**src/rtl/mag_duty_ctrl.sv**
```systemverilog
// Magnetron cooking controller: start/stop/pause state machine with a door
// interlock and a tick-driven duty window that sets on-ticks per window by power level.
module mag_duty_ctrl #(
  parameter int LEVEL_W = 3,
  parameter int WINDOW  = 8,
  parameter int PH_W    = $clog2(WINDOW)
) (
  input  logic               clk,
  input  logic               rst_n,
  input  logic               S,
  input  logic               R,
  input  logic               door_open,
  input  logic               tick,
  input  logic [LEVEL_W-1:0] level,
  output logic               mag_on,
  output logic               cooking,
  output logic               paused
);

  localparam int CW = ((LEVEL_W > PH_W) ? LEVEL_W : PH_W) + 1;

  typedef enum logic [1:0] {
    IDLE  = 2'd0,
    COOK  = 2'd1,
    PAUSE = 2'd2
  } state_t;

  state_t          state_q, state_d;
  logic [PH_W-1:0] phase_q, phase_d;
  logic            magReg_q, magReg_d;
  logic            cooking_q, paused_q;

  logic [CW-1:0]   levelExt;
  logic [CW-1:0]   windowExt;
  logic [CW-1:0]   lvlEff;
  logic [CW-1:0]   phaseExt;

  // R always wins; a tick coinciding with leaving COOK is dropped because
  // only the "stay in COOK" branch advances the phase.
  always_comb begin
    state_d = state_q;
    phase_d = phase_q;
    case (state_q)
      IDLE: begin
        phase_d = '0;
        if (S && !R && !door_open) begin
          state_d = COOK;
        end
      end
      COOK: begin
        if (R) begin
          state_d = IDLE;
          phase_d = '0;
        end else if (door_open) begin
          state_d = PAUSE;
        end else if (tick) begin
          phase_d = (phase_q == PH_W'(WINDOW - 1)) ? '0 : phase_q + 1'b1;
        end
      end
      PAUSE: begin
        if (R) begin
          state_d = IDLE;
          phase_d = '0;
        end else if (!door_open && S) begin
          state_d = COOK;
        end
      end
      default: begin
        state_d = IDLE;
        phase_d = '0;
      end
    endcase
  end

  // Duty decision uses next-state values so mag_on rises together with cooking.
  always_comb begin
    levelExt  = CW'(level);
    windowExt = CW'(WINDOW);
    lvlEff    = (levelExt > windowExt) ? windowExt : levelExt;
    phaseExt  = CW'(phase_d);
    magReg_d  = (state_d == COOK) && (phaseExt < lvlEff);
  end

  always_ff @(posedge clk) begin
    if (!rst_n) begin
      state_q   <= IDLE;
      phase_q   <= '0;
      magReg_q  <= 1'b0;
      cooking_q <= 1'b0;
      paused_q  <= 1'b0;
    end else begin
      state_q   <= state_d;
      phase_q   <= phase_d;
      magReg_q  <= magReg_d;
      cooking_q <= (state_d == COOK);
      paused_q  <= (state_d == PAUSE);
    end
  end

  // The door gate is deliberately combinational so the magnetron cuts out
  // in the very cycle the door opens.
  assign mag_on  = magReg_q & ~door_open;
  assign cooking = cooking_q;
  assign paused  = paused_q;

endmodule

```
**config.mk**
```make
export PLATFORM = ihp-sg13g2
export DESIGN_NAME = mag_duty_ctrl
export DESIGN_NICKNAME = d
export VERILOG_FILES = /design/src/rtl/mag_duty_ctrl.sv
export SDC_FILE = /design/constraint.sdc
export NUM_CORES = 1
export LEC_CHECK = 0
export ABC_CLOCK_PERIOD_IN_PS = 1900
export BUFFER_PORTS_ARGS = -buffer_cell sg13g2_buf_2
export CAP_MARGIN = 5
export CELL_PAD_IN_SITES_DETAIL_PLACEMENT = 0
export CELL_PAD_IN_SITES_GLOBAL_PLACEMENT = 2
export CORE_AREA = 24 24 87 90
export DETAILED_ROUTE_END_ITERATION = 10
export DIE_AREA = 0 0 111 114
export PLACE_DENSITY = 0.54
export SETUP_SLACK_MARGIN = 0.3
export SLEW_MARGIN = 10
export SYNTH_ARGS = -nofsm -noshare
export SYNTH_HDL_FRONTEND = slang
export SYNTH_SLANG_ARGS = --single-unit
```
**constraint.sdc**
```tcl
create_clock -name clk -period 1.9 [get_ports clk]
set_input_delay 0.19 -clock clk [delete_from_list [all_inputs] [get_ports clk]]
set_output_delay 0.19 -clock clk [all_outputs]
set_load 0.005 [all_outputs]
```
==> Word-level counts from Yosys, hierarchy flattened <==
Index checks and enable logic that the tools add are counted.
{ "classes": {"eq_ne": 5, "order_cmp": 1, "muxes": 12, "bitwise_logic": 2, "add_sub_neg": 1, "n_reduce_logical": 7} }
{ "ops": {"columns": ["operator", "n"], "rows": [
  ["3-bit 2-to-1 mux", 5],
  ["2-bit 2-to-1 mux", 5],
  ["2-bit case mux with 3 select lines", 1],
  ["3-bit case mux with 2 select lines", 1],
  ["2-bit by 1-bit equality test with 1-bit output, second input constant", 2],
  ["2-bit equality test, second input constant", 2],
  ["1-bit logical AND", 4],
  ["3-bit by 1-bit adder with 3-bit output, second input constant", 1],
  ["3-bit equality test, second input constant", 1],
  ["3-bit less-than comparator", 1],
  ["1-bit logical NOT", 2],
  ["2-bit logical NOT", 1],
  ["1-bit bitwise AND", 1],
  ["1-bit NOT", 1]
]} }
{ "word_totals": {"out_inout_bits": 3, "reg_bits": 8, "wordCells": 33} }

==> Depth between registers and ports, before layout <==
Gate-level depths: netlist of run 1.
{ "depth": {"depth_word": 8, "ltp_mapped": 6, "depth_no_buf": 6} }

==> Worst setup path after synthesis of run 1 <==
OpenSTA, ideal clock, no wires.
{ "synth_timing": {"path_kind": "flip-flop to flip-flop", "startpoint": "register phase_q[0]", "endpoint": "register magReg_q", "path_slack_ns": 0.758, "n_path_buf": 0, "path_stages_with_launch": 7, "period_less_slack_ns": 1.142, "arrival_ns": 1.003, "cell_sequence": "dfrbpq_1 > nand3b_1 > or2_1 > a221oi_1 > nand2b_1 > a221oi_1 > nor4_1"} }
{ "synth_between": {"elab_chain_len": 8, "word_cells_on_any_way": 10, "cone_classes": "1 x add/sub; 1 x order compare; 1 x eq/ne; 6 x mux; 1 x reduce/logical"} }
{ "synth_rtl": {"columns": ["item", "line_no", "text"], "rows": [
  ["start: declaration", "29", "logic [PH_W-1:0] phase_q, phase_d;"],
  ["start signal: assignment", "93", "phase_q <= phase_d;"],
  ["3-bit by 1-bit adder with 3-bit output / 3-bit equality test (equally long branches)", "57", "phase_d = (phase_q == PH_W'(WINDOW - 1)) ? '0 : phase_q + 1'b1;"],
  ["3-bit 2-to-1 mux", "57", null],
  ["3-bit 2-to-1 mux", "56", "end else if (tick) begin"],
  ["3-bit 2-to-1 mux", "54", "end else if (door_open) begin"],
  ["3-bit 2-to-1 mux", "51", "if (R) begin"],
  ["3-bit case mux with 2 select lines (*)", "43", "case (state_q)"],
  ["3-bit less-than comparator (*)", "81", "magReg_d = (state_d == COOK) && (phaseExt < lvlEff);"],
  ["1-bit logical AND (*)", "81", null],
  ["end signal: assignment", "94", "magReg_q <= magReg_d;"],
  ["end: declaration", "30", "logic magReg_q, magReg_d;"]
]} }
Mark *: on every way between the ends. The rest lies on a longest branch, timed or not.
A chain may end at the register's enable or synchronous reset.

==> Worst setup path in the final report of run 1 <==
Same ends and word-level chain as after synthesis.

==> impl_summary.md, run 1 <==
Outcome
The run finished with clean final reports.

Clock tree
After clock tree synthesis, the clock-pin slew on the worst setup and hold paths is roughly 50 ps. The number of instances resized during post-cts repair is 0. In this run the deepest clock path goes through 2 buffers. The clock buffer count from CTS is 3. In this run the clock root is driven by a sg13g2_buf_2. The number of hold buffers added after CTS is 0. The TritonCTS clock tree is done.

The post-CTS setup buffer count is 0. The number of clock sinks is 6. For the worst-skew pair, the clock arrives at the later sink with an insertion delay of ~150 ps. CTS built an H-tree with a depth of 1.

Detailed routing
In this run, the number of DRC markers left after iteration 0 of detailed routing was 29. The detailed-route via count is around 420. For this run, design rule violations remaining after detail routing come to 0.

The detailed-routing wirelength on Metal2 is 942 um. The total routed wirelength is 1706 um. Detailed routing placed a total of about 7 um of wire on Metal4. In the routed layout, each cell is associated on average with a via count of about 5.6. The detail-routed net length per standard cell is between 20 and 25 um. The number of nets still failing antenna checks after routing is 0. The total Metal3 wirelength after detailed routing is about 760 um.

The first detailed-routing pass ran for 2 iterations.

Synthesis
A synthesized cell averages around 14 sq um. The number of standard cells after synthesis is between 50 and 60. The number of synthesis warnings is 1.

After synthesis the cells add up to 776.6 sq um. Yosys instantiated no cell more often than sg13g2_nor2_1. For this run, the leading register cell type out of synthesis is sg13g2_dfrbpq_1.

After synthesis the netlist holds a flip-flop and latch count of 6. Of the post-synthesis cell area, the dominant cell type holds 0.3786. The largest total area in the synthesized netlist belongs to sg13g2_dfrbpq_1. By count the netlist is led by sg13g2_nor2_1 (7), sg13g2_dfrbpq_1 (6), sg13g2_nand2b_1 (6), sg13g2_nor2b_1 (6). After synthesis, the cell types taking the most area are sg13g2_dfrbpq_1 (38%), sg13g2_nand2b_1 (7.0%), sg13g2_nor2b_1 (7.0%), sg13g2_nor2_1 (6.5%), sg13g2_a221oi_1 (5.6%). Of the synthesized area, sequential elements account for 0.3786. The number of distinct library cell variants in the gate-level netlist after synthesis is 19.

Global route
The initial antenna violation count is 0. The first global-routing pass estimated 2800 um of wire. The residual overflow from global routing is 0. Entering global routing, the biggest net connects 7 pins.

The number of global-route vias before repair is 420. The global-route usage over all layers is 0.02112.

Pwr
Of the total power, the share spent switching nets is 0.1697. Of the total power, registers draw 0.670. The maximum vdd ir drop is between 0.0015 and 0.002 V. The switching power summed over all nets is between 40 and 50 uW. The completed layout was analyzed and its total power is 257.8 uW.

The clock network fraction of total power is 0.246. The share of total power in combinational logic is 0.084. The total power divided by cell area is between 200 and 300 nW/um^2.

The cell leakage power is approximately 180 nW. The internal power is around 210 uW.

Layout
The count of fill cells added during filler insertion is ~290. The area overhead of the layout relative to synthesis is 21.03%. After routing the design area is between 900 and 1000 sq um. The net count of the finished layout is between 80 and 90. In the final layout, the share of cells above drive strength 1 is 0.1974. The non-filler instance count after layout is between 70 and 80. The final core area utilization is 0.2471. The total inserted antenna cells is 0.

Critical path
The critical path is of the register to register type. The critical path arrival is around 1300 ps. For the worst setup path, the data required time is between 1500 and 2000 ps. Counting cells, the worst reg-to-reg path comes to 6. The worst setup path is captured at a register. Setup slack on the worst reg-to-reg path comes out at 570 ps.

The launch point of the worst reg-to-reg path is phase_q[0]. STA classifies the critical path startpoint as a register. Along the worst path, the maximum fanout reaches 5. The end of the worst register-to-register path is magReg_q.

Min path
The startpoint identified for the worst hold timing path is rst_n. The instance count along the most critical hold path is 3. For hold timing, the worst endpoint is phase_q[2]. The worst hold path belongs to the class input pin to register.

Floorplanning
The effective utilization at floorplan is 0.2042. The area enclosed by the die boundary is between 10000 and 15000 sq um. The region available for standard cell placement spans 3803 sq um. The floorplan has 16 rows.

The chip width is roughly 110 um. The I/O pin total is 12. The flow inserted 0 tap cells. Measured along the y axis, the die boundary spans 114 um.

Placement
The total placed instance area is between 900 and 1000 sq um. The sum of net half-perimeters after detailed placement is 1463 um. During placement, the flow inserted port buffers numbering 11. The number of placed instances, taps included, is 73. Prior to clock tree synthesis, the placed netlist has a worst setup slack of between 500 and 600 ps.

The congestion estimate from routability-driven global placement came to approximately 0.47.

STA
The time the worst path needs with I/O delays and setup is 1326 ps. Headroom to the max-slew limit came out at 0.8917. The max-slew violation count is 0. Setup slack closes at about 570 ps. On the final layout, the worst clock skew is about 3.3 ps. The final critical-path share of the clock period is 0.6977. The number of max-fanout violations in the final report is 0. The number of failing setup endpoints in the final timing report is 0. Setup repair after global routing left no endpoint under its margin.

In the final timing run, aggregate negative setup slack is 0 ps. The count of final hold-check violations was 0. Timing would allow up to roughly 0.75 GHz.

For the pin with the worst max-slew slack, the measured transition is roughly 270 ps. The minimum hold slack is 193.9 ps.

Run
The max capacitance violation total is 0.
==> worst max-delay path: stages (launching register included) <==
cell	delay, ps
sg13g2_dfrbpq_1	240
sg13g2_nand3b_1	200
sg13g2_or2_1	150
sg13g2_a221oi_1	260
sg13g2_nand2b_1	140
sg13g2_a221oi_1	70
sg13g2_nor4_1	140
==> layout make-up <==
type                       instances  area, sq um  area share
clock buffer                       3        27.22     0.02896
inverter                           5        39.92     0.04247
multi-input combinational         45        435.5      0.4633
sequential                         6        293.9      0.3127
tie                                6        43.55     0.04633
timing repair buffer              11        99.79      0.1062
==> power groups by stage <==
stage,Sequential (mW),Clock [mW],Combinational [mW]
after global routing,0.172,0.0721,0.0244
after CTS,0.173,0.0657,0.0216
after detailed placement,0.175,0,0.0215
after floorplan,0.175,0,0.0106
after global placement,0.175,0,0.0226
final,0.173,0.0635,0.0217
==> sequential cells by signal, summed over array words and instances (netlist names) <==
name,count
phase_q,3
cooking,1
magReg_q,1
paused,1
==> cell usage in the layout (no fill, tap or decap) <==
| cell type | synthesis | layout |
|---|---|---|
| sg13g2_inv_1 | 4 | 4 |
| sg13g2_inv_8 | 1 | 1 |
| sg13g2_and2_1 | 1 | 1 |
| sg13g2_or2_1 | 3 | 3 |
| sg13g2_o21ai_1 | 2 | 2 |
| sg13g2_a21o_1 | 2 | 2 |
| sg13g2_dfrbpq_1 | 6 | 6 |
| sg13g2_nand2b_1 | 6 | 6 |
| sg13g2_nand2_1 | 4 | 4 |
| sg13g2_nor2_1 | 7 | 7 |
| sg13g2_tiehi | 1 | 6 |
| sg13g2_nor3_1 | 2 | 2 |
| sg13g2_xnor2_1 | 2 | 2 |
| sg13g2_buf_2 | 0 | 14 |
| sg13g2_nor2b_1 | 6 | 6 |
| sg13g2_a22oi_1 | 3 | 3 |
| sg13g2_nand3b_1 | 1 | 1 |
| sg13g2_nor4_1 | 2 | 2 |
| sg13g2_a221oi_1 | 3 | 3 |
| sg13g2_a21oi_1 | 1 | 1 |
==> worst max-delay path by stage <==
| stage | from | end | slack [ps] |
|---|---|---|---|
| after floorplan | phase_q[0] | magReg_q | 760 |
| after global placement | door_open | magReg_q | 540 |
| after detailed placement | door_open | magReg_q | 530 |
| after CTS | phase_q[0] | magReg_q | 560 |
| after global routing | phase_q[0] | magReg_q | 440 |
| final | phase_q[0] | magReg_q | 570 |
==> per-layer routing <==
metal	part of all wire	GRT usage	vias up
Metal5	0	0	-
Metal4	0.0041	0	0
Metal3	0.44	0.03268	2
Metal2	0.55	0.05476	188
Metal1	-	-	232
==> logic make-up after synthesis <==
family	synth area share
AOI/OAI and AO/OA	0.1658
other	0.009347
buffers and inverters	0.05141
xor gates and xnor gates	0.03739
and+or+nand+nor	0.3575
DFF	0.3786
Note: power is estimated with default switching activity, not from simulation.
==> run 2: changes to the inputs <==
Settings changed: ABC_CLOCK_PERIOD_IN_PS 1900 to 1400.
Clock period 1.9 ns to 1.4 ns, I/O delays scaled along.
==> run 2 against run 1 <==
Fmax up 14%. Flip-flop and latch count unchanged. Global-route usage fell by 0.074 points. Highest routed layer unchanged. Final cell count is 11% higher. Worst hold slack worse by 41 ps.
==> impl_summary.md, run 2 (synthesized netlist as in run 1, its figures left out) <==
Outcome
The flow ran to the end, and the final reports show no timing, DRC or antenna violations.

Floorplanning
The site row count is 16. The chip width is about 110 um. The number of tap cells added at floorplan is 0. After floorplanning, the core was sized to cover roughly 3800 sq um.

The area enclosed by the die boundary is approximately 13000 sq um. During I/O placement, the number of pins put on the boundary was 12. The initial utilization of the core area, before any placement, comes to 0.2042.

From bottom edge to top edge, the die measures between 100 and 150 um.

Clock tree
The clock tree root buffer cell is sg13g2_buf_2. The clock-pin transition on the worst setup and hold timing paths is about 40 ps. For the worst-skew pair, the clock arrives at the later sink with an insertion delay of roughly 150 ps. The TritonCTS clock tree is done. In this run the number of H-tree levels came out at 1. The number of clock sinks is 6.

Buffers inserted during clock tree synthesis total 3. The clock passes through at most 2 buffers. For this design, the CTS-stage hold fixing added 0 buffers.

Global route
The global-route usage over all layers is 0.02038. The first global-routing pass estimated roughly 2700 um of wire. The Metal3 track demand over resource in global routing is 0.02103. The Metal4 usage is 0.

For this run, global-route usage on Metal2 was measured as 0.06710. The pin count of the biggest net entering global routing is 7. After global routing the overflow that remains totals 0. The initial antenna violation count is 0. The number of global-route vias before repair came to ~420. The global routing stage identified its most utilized layer as Metal2.

STA
The maximum clock frequency is between 0.8 and 0.9 GHz. The max-slew violation count is 0. The number of max-fanout violations in the final report is 0. The relative slew slack is 0.9399. Setup repair after global routing could not meet its margin everywhere.

Hold is met by roughly 150 ps. Setup violations remaining at the end of the flow were counted as 0. The setup total negative slack is 0 ps. The slew at the pin with the worst max-slew slack is about 150 ps.

The setup slack of the critical path after layout is around 240 ps. For the finished layout, the period the worst path requires is 1159 ps. The count of final hold-check violations was 0. Of the available clock period, the critical path in the final layout requires 0.8276. The clock arrives with about 6.6 ps of skew.

Run
The max capacitance violation total is 0.

Detailed routing
After the first detailed-routing iteration, the DRC count stood at 30. The post-detailed-route via-to-cell ratio is between 5 and 6. The detail-routed net length per standard cell is a little over 20 um. The detailed router placed about 430 vias in this run.

The routed design has between 1500 and 2000 um of wire. For this run, design rule violations remaining after detail routing come to 0. The number of nets still failing antenna checks after routing is 0.

The first detailed-routing pass took 4 iterations.

Placement
The weighted congestion at the end of routability-driven global placement is roughly 0.46. Once placement completed, the tool counted placed cells totaling 74. The count of buffers inserted at the top-level ports is 11. The total placed instance area is between 900 and 1000 sq um.

The sum of net half-perimeters after detailed placement is approximately 1400 um. The worst-case setup slack after placement is about 42 ps.

Critical path
The required time at the endpoint of the critical path is around 1400 ps. The worst setup path is launched from a register. The start-to-end type of the worst setup path is register to register. The worst setup path is captured at a register.

The critical path arrival is between 1000 and 1500 ps. The biggest fanout along the worst timing path is 4.

Layout
0 antenna diodes ended up in the layout. The number of flip-flops under the largest register name is 3. The area overhead of the layout relative to synthesis is 32.94%. The count of fill cells added during filler insertion is 276.

For this run, the number of standard cells in the final layout without fillers is 84. Leaving out fill and tap cells, the most frequent cells in the layout are sg13g2_buf_2 (17), sg13g2_nor2_1 (6), sg13g2_tiehi (6). Summing all non-filler instances in the final layout gives an area of between 1000 and 1500 sq um.

The final core area utilization is 0.2715. Ranked by flip-flop count, first place goes to phase_q. Of the cells placed in the final design, the portion with a size suffix greater than 1 is 0.2857. The leading cell type in the layout, fill and taps excluded is sg13g2_buf_2.

At the end of the flow, the number of nets in the layout was 94.

Pwr
IR analysis of the VDD net gives a maximum drop of between 0.0015 and 0.002 V. The design draws between 300 and 400 uW. The cell leakage power is about 170 nW. Dividing total power by cell area gives a power density of approximately 340 nW/um^2.

Min path
The path type of the worst min-delay path is input pin to register.
==> run 2: final timing paths <==
path | cells after the start | endpoint | start | slack [ps]
setup / recovery | 7 | magReg_q | paused | 240
hold / removal | 3 | phase_q[2] | rst_n | 150
setup reg to reg | 7 | magReg_q | paused | 240
hold reg to reg | 3 | paused | paused | 450
==> run 2: where the power goes <==
part / internal, mW / total [mW] / switching, mW
clock network: 0.0501 / 0.0896 / 0.0394
logic: 0.0154 / 0.0306 / 0.0152
registers: 0.234 / 0.235 / 0.000974
total: 0.299 / 0.355 / 0.0555
==> run 2: metal layers <==
metal / routed length, um / part of all wire
Metal2: 1151 / 0.66
Metal4: 39 / 0.022
Metal3: 554 / 0.32
Metal5: 0 / 0
==> run 2: area by class of cell <==
| class | count | area, sq um | share of cell area |
|---|---|---|---|
| Tie cell | 6 | 43.55 | 0.04218 |
| Multi-Input combinational cell | 45 | 462.7 | 0.4482 |
| Clock buffer | 4 | 34.47 | 0.03339 |
| Sequential cell | 6 | 295.7 | 0.2865 |
| Inverter | 5 | 39.92 | 0.03866 |
| Timing Repair Buffer | 18 | 156.0 | 0.1511 |
==> run 2: critical path: stages, from the launching register on <==
cell and delay [ps]:
sg13g2_dfrbpq_1 200, sg13g2_nand2b_2 150, sg13g2_nor4_1 170, sg13g2_a221oi_1 70, sg13g2_buf_2 110, sg13g2_nand2b_1 100
sg13g2_a221oi_1 170, sg13g2_nor4_2 70
==> run 2: timing repair <==
action / CTS / global route
gates resized for setup: 4 / 3
setup buffers: 3 / 3
cloned: 0 / 0
endpoints found under the setup margin: 1 / 2
pin swaps: 6 / 3
==> run 3: changes to the inputs <==
Settings changed: ABC_CLOCK_PERIOD_IN_PS 1400 to 1100.
Clock period 1.4 ns to 1.1 ns, I/O delays scaled along.
==> run 3 against run 2 <==
Sequential power grew 27%. Sequential share of layout area shrank 4.5 points. Critical path depth is the same. Combinational power grew 71%. Utilization grew 5.4 points. Final cell count grew 19%. Critical endpoint unchanged. Clock skew is essentially flat.
==> impl_summary.md, run 3 (synthesized netlist as in run 1, its figures left out) <==
Clock tree
The clock buffer count from CTS is 3. The H-tree level count is 1. Clock-pin slew was measured on the worst setup and hold paths at 50 ps.

Clock latency on the worst-skew pair, taken at its later pin, is 150 ps. TritonCTS built the clock tree. The tree built by TritonCTS fans out to 6 sinks.

The deepest clock path buffer count is 2. The cell sitting at the root of the clock tree is a sg13g2_buf_2.

STA
The count of final hold-check violations is 0. The worst pin sits at a relative slew slack of 0.9341. The number of max-fanout violations in the final report is 0. Setup repair after global routing could not meet its margin everywhere. The time the worst path needs with I/O delays and setup is roughly 1100 ps. Derived from the worst setup path, the maximum achievable clock frequency is between 0.9 and 1 GHz. The slew at the pin with the worst max-slew slack is between 150 and 200 ps. The max-slew violation count is 0. The largest clock skew in the final design is slightly above 6 ps. Across all hold checks on the routed design, the worst slack comes to between 100 and 150 ps. Setup violations remaining at the end of the flow were counted as 0. Of the available clock period, the critical path in the final layout requires 0.9936.

In the post-route analysis, the smallest setup slack over all paths is just over 7 ps.

Critical path
For the worst setup path, the data arrival time is approximately 1100 ps. Tracing the worst setup path back leads to its startpoint at phase_q[0]. The worst setup path is launched from a register. Along the worst path, the maximum fanout reaches 3. The number of cells on the worst reg-to-reg path is 7.

The worst setup path is captured at a register. The launch point of the worst reg-to-reg path is phase_q[0]. The start-to-end type of the worst setup path is register to register.

The required time at the endpoint of the critical path is about 1100 ps.

Detailed routing
Dividing the detail-routed via count by the number of cells gives roughly 5. For this block, the via count after detailed routing is between 400 and 500. The count of routing violations after the opening detailed-route iteration is 42. Before antenna repair, the detailed router went through 4 iterations. In the detailed route, the total length drawn on Metal3 is approximately 680 um. The highest layer touched by signal routing is Metal4. The detailed-routing wirelength on Metal2 is 1434 um. The DRC violation count after routing is 0.

The number of nets still failing antenna checks after routing is 0. Dividing the detail-routed wire length by the instance count gives between 20 and 25 um. The total routed wirelength is ~2200 um. The routed design uses about 33 um of Metal4 wire.

Layout
The leading cell type in the layout, fill and taps excluded is sg13g2_buf_2. The library cells used most frequently in the layout, excluding fill and tap cells, are sg13g2_buf_2 (19), sg13g2_buf_1 (17), sg13g2_tiehi (6). After the last flow step, the layout net total stands at 110.

In the final layout, the share of cells above drive strength 1 is 0.3900. After the flow finishes, the layout carries non-filler instances totaling 100. The register with the most flip-flops in the layout has 3 of them. Counting flops per register, the top entry is phase_q. The total inserted antenna cells is 0. Relative to the synthesized area, the layout overhead comes to 59.35%.

Placement
Before CTS, the worst setup slack after placement is -20.59 ps. Including well taps, the total number of placed cells is 86. The weighted congestion at the end of routability-driven global placement is ~0.46. The sum of net half-perimeters after detailed placement is between 1500 and 2000 um. The count of buffers inserted at the top-level ports is 11.

Global route
Entering global routing, the biggest net connects 7 pins. For this run, the total global-route usage over all layers was measured as 0.02350. The residual overflow from global routing is 0. The first global-routing pass estimated a little over 3000 um of wire. The number of global-route vias before repair is 507. The initial antenna violation count is 0.

Pwr
The maximum vdd ir drop is 0.002630 V. The total power divided by cell area is about 380 nW/um^2. The overall power of the completed layout is roughly 470 uW.

The cell leakage power is 164.2 nW.

Floorplanning
The initial utilization of the core area, before any placement, comes to 0.2042. The die boundary height is around 110 um. The chip width is between 100 and 150 um.

The die covers 12650 sq um. The flow inserted 0 tap cells. Pin placement for this block handled 12 I/O pins.

The core box area is roughly 3800 sq um. In this run the core area contains 16 standard-cell rows.

Run
The max capacitance violation total is 0.

Min path
The worst hold path belongs to the class input pin to register. The instance count along the most critical hold path is 3. The launch instance of the worst min-delay path is rst_n.

Outcome
The flow ran to the end, and the final reports show no timing, DRC or antenna violations.
run 3: layer usage:
layer / global-route usage / vias to the layer above
Metal5: 0 / -
Metal4: 0 / 0
Metal3: 0.02614 / 12
Metal2: 0.07482 / 204
Metal1: - / 278
run 3: layout make-up:
cell class	count	area, sq um
clock buffer	4	34.47
fill	266	2566
inverter	5	41.73
tie	6	43.55
multi-input combinational	45	509.8
sequential	6	299.4
timing repair buffer	34	308.4
run 3: critical path, cell delays in order, from the launching register on:
cell,delay (ps)
sg13g2_dfrbpq_2,190
sg13g2_nand3b_1,90
sg13g2_buf_2,110
sg13g2_nor4_2,130
sg13g2_a221oi_1,80
sg13g2_nand2b_1,120
sg13g2_a221oi_1,180
sg13g2_nor4_2,80
run 3: final timing paths:
path                 to  slack [ps]
max            magReg_q           7
min          phase_q[2]         110
max reg2reg    magReg_q           7
min reg2reg    magReg_q         490
run 3: metrics by stage:
stage	instance area, sq um	setup TNS [ps]	utilization
2_1_floorplan	814.7	-8.070	-
3_3_place_gp	1011	-34.02	0.2657
3_5_place_dp	1011	-20.59	0.2657
4_1_cts	1156	0	0.3039
5_1_grt	1237	-54.74	0.3254
6_report	1237	0	0.3254
run 3: timing repair:
item | in CTS | in global routing
pin swaps | 6 | 6
setup buffers | 7 | 3
hold buffers | 0 | 0
endpoints found under the setup margin | 5 | 5
gates resized for setup | 10 | 13
run 3: where the power goes:
group | internal, mW | switching, mW | total, mW
sequential | 0.298 | 0.00107 | 0.299
combinational | 0.0273 | 0.0250 | 0.0523
clock | 0.0638 | 0.0550 | 0.119
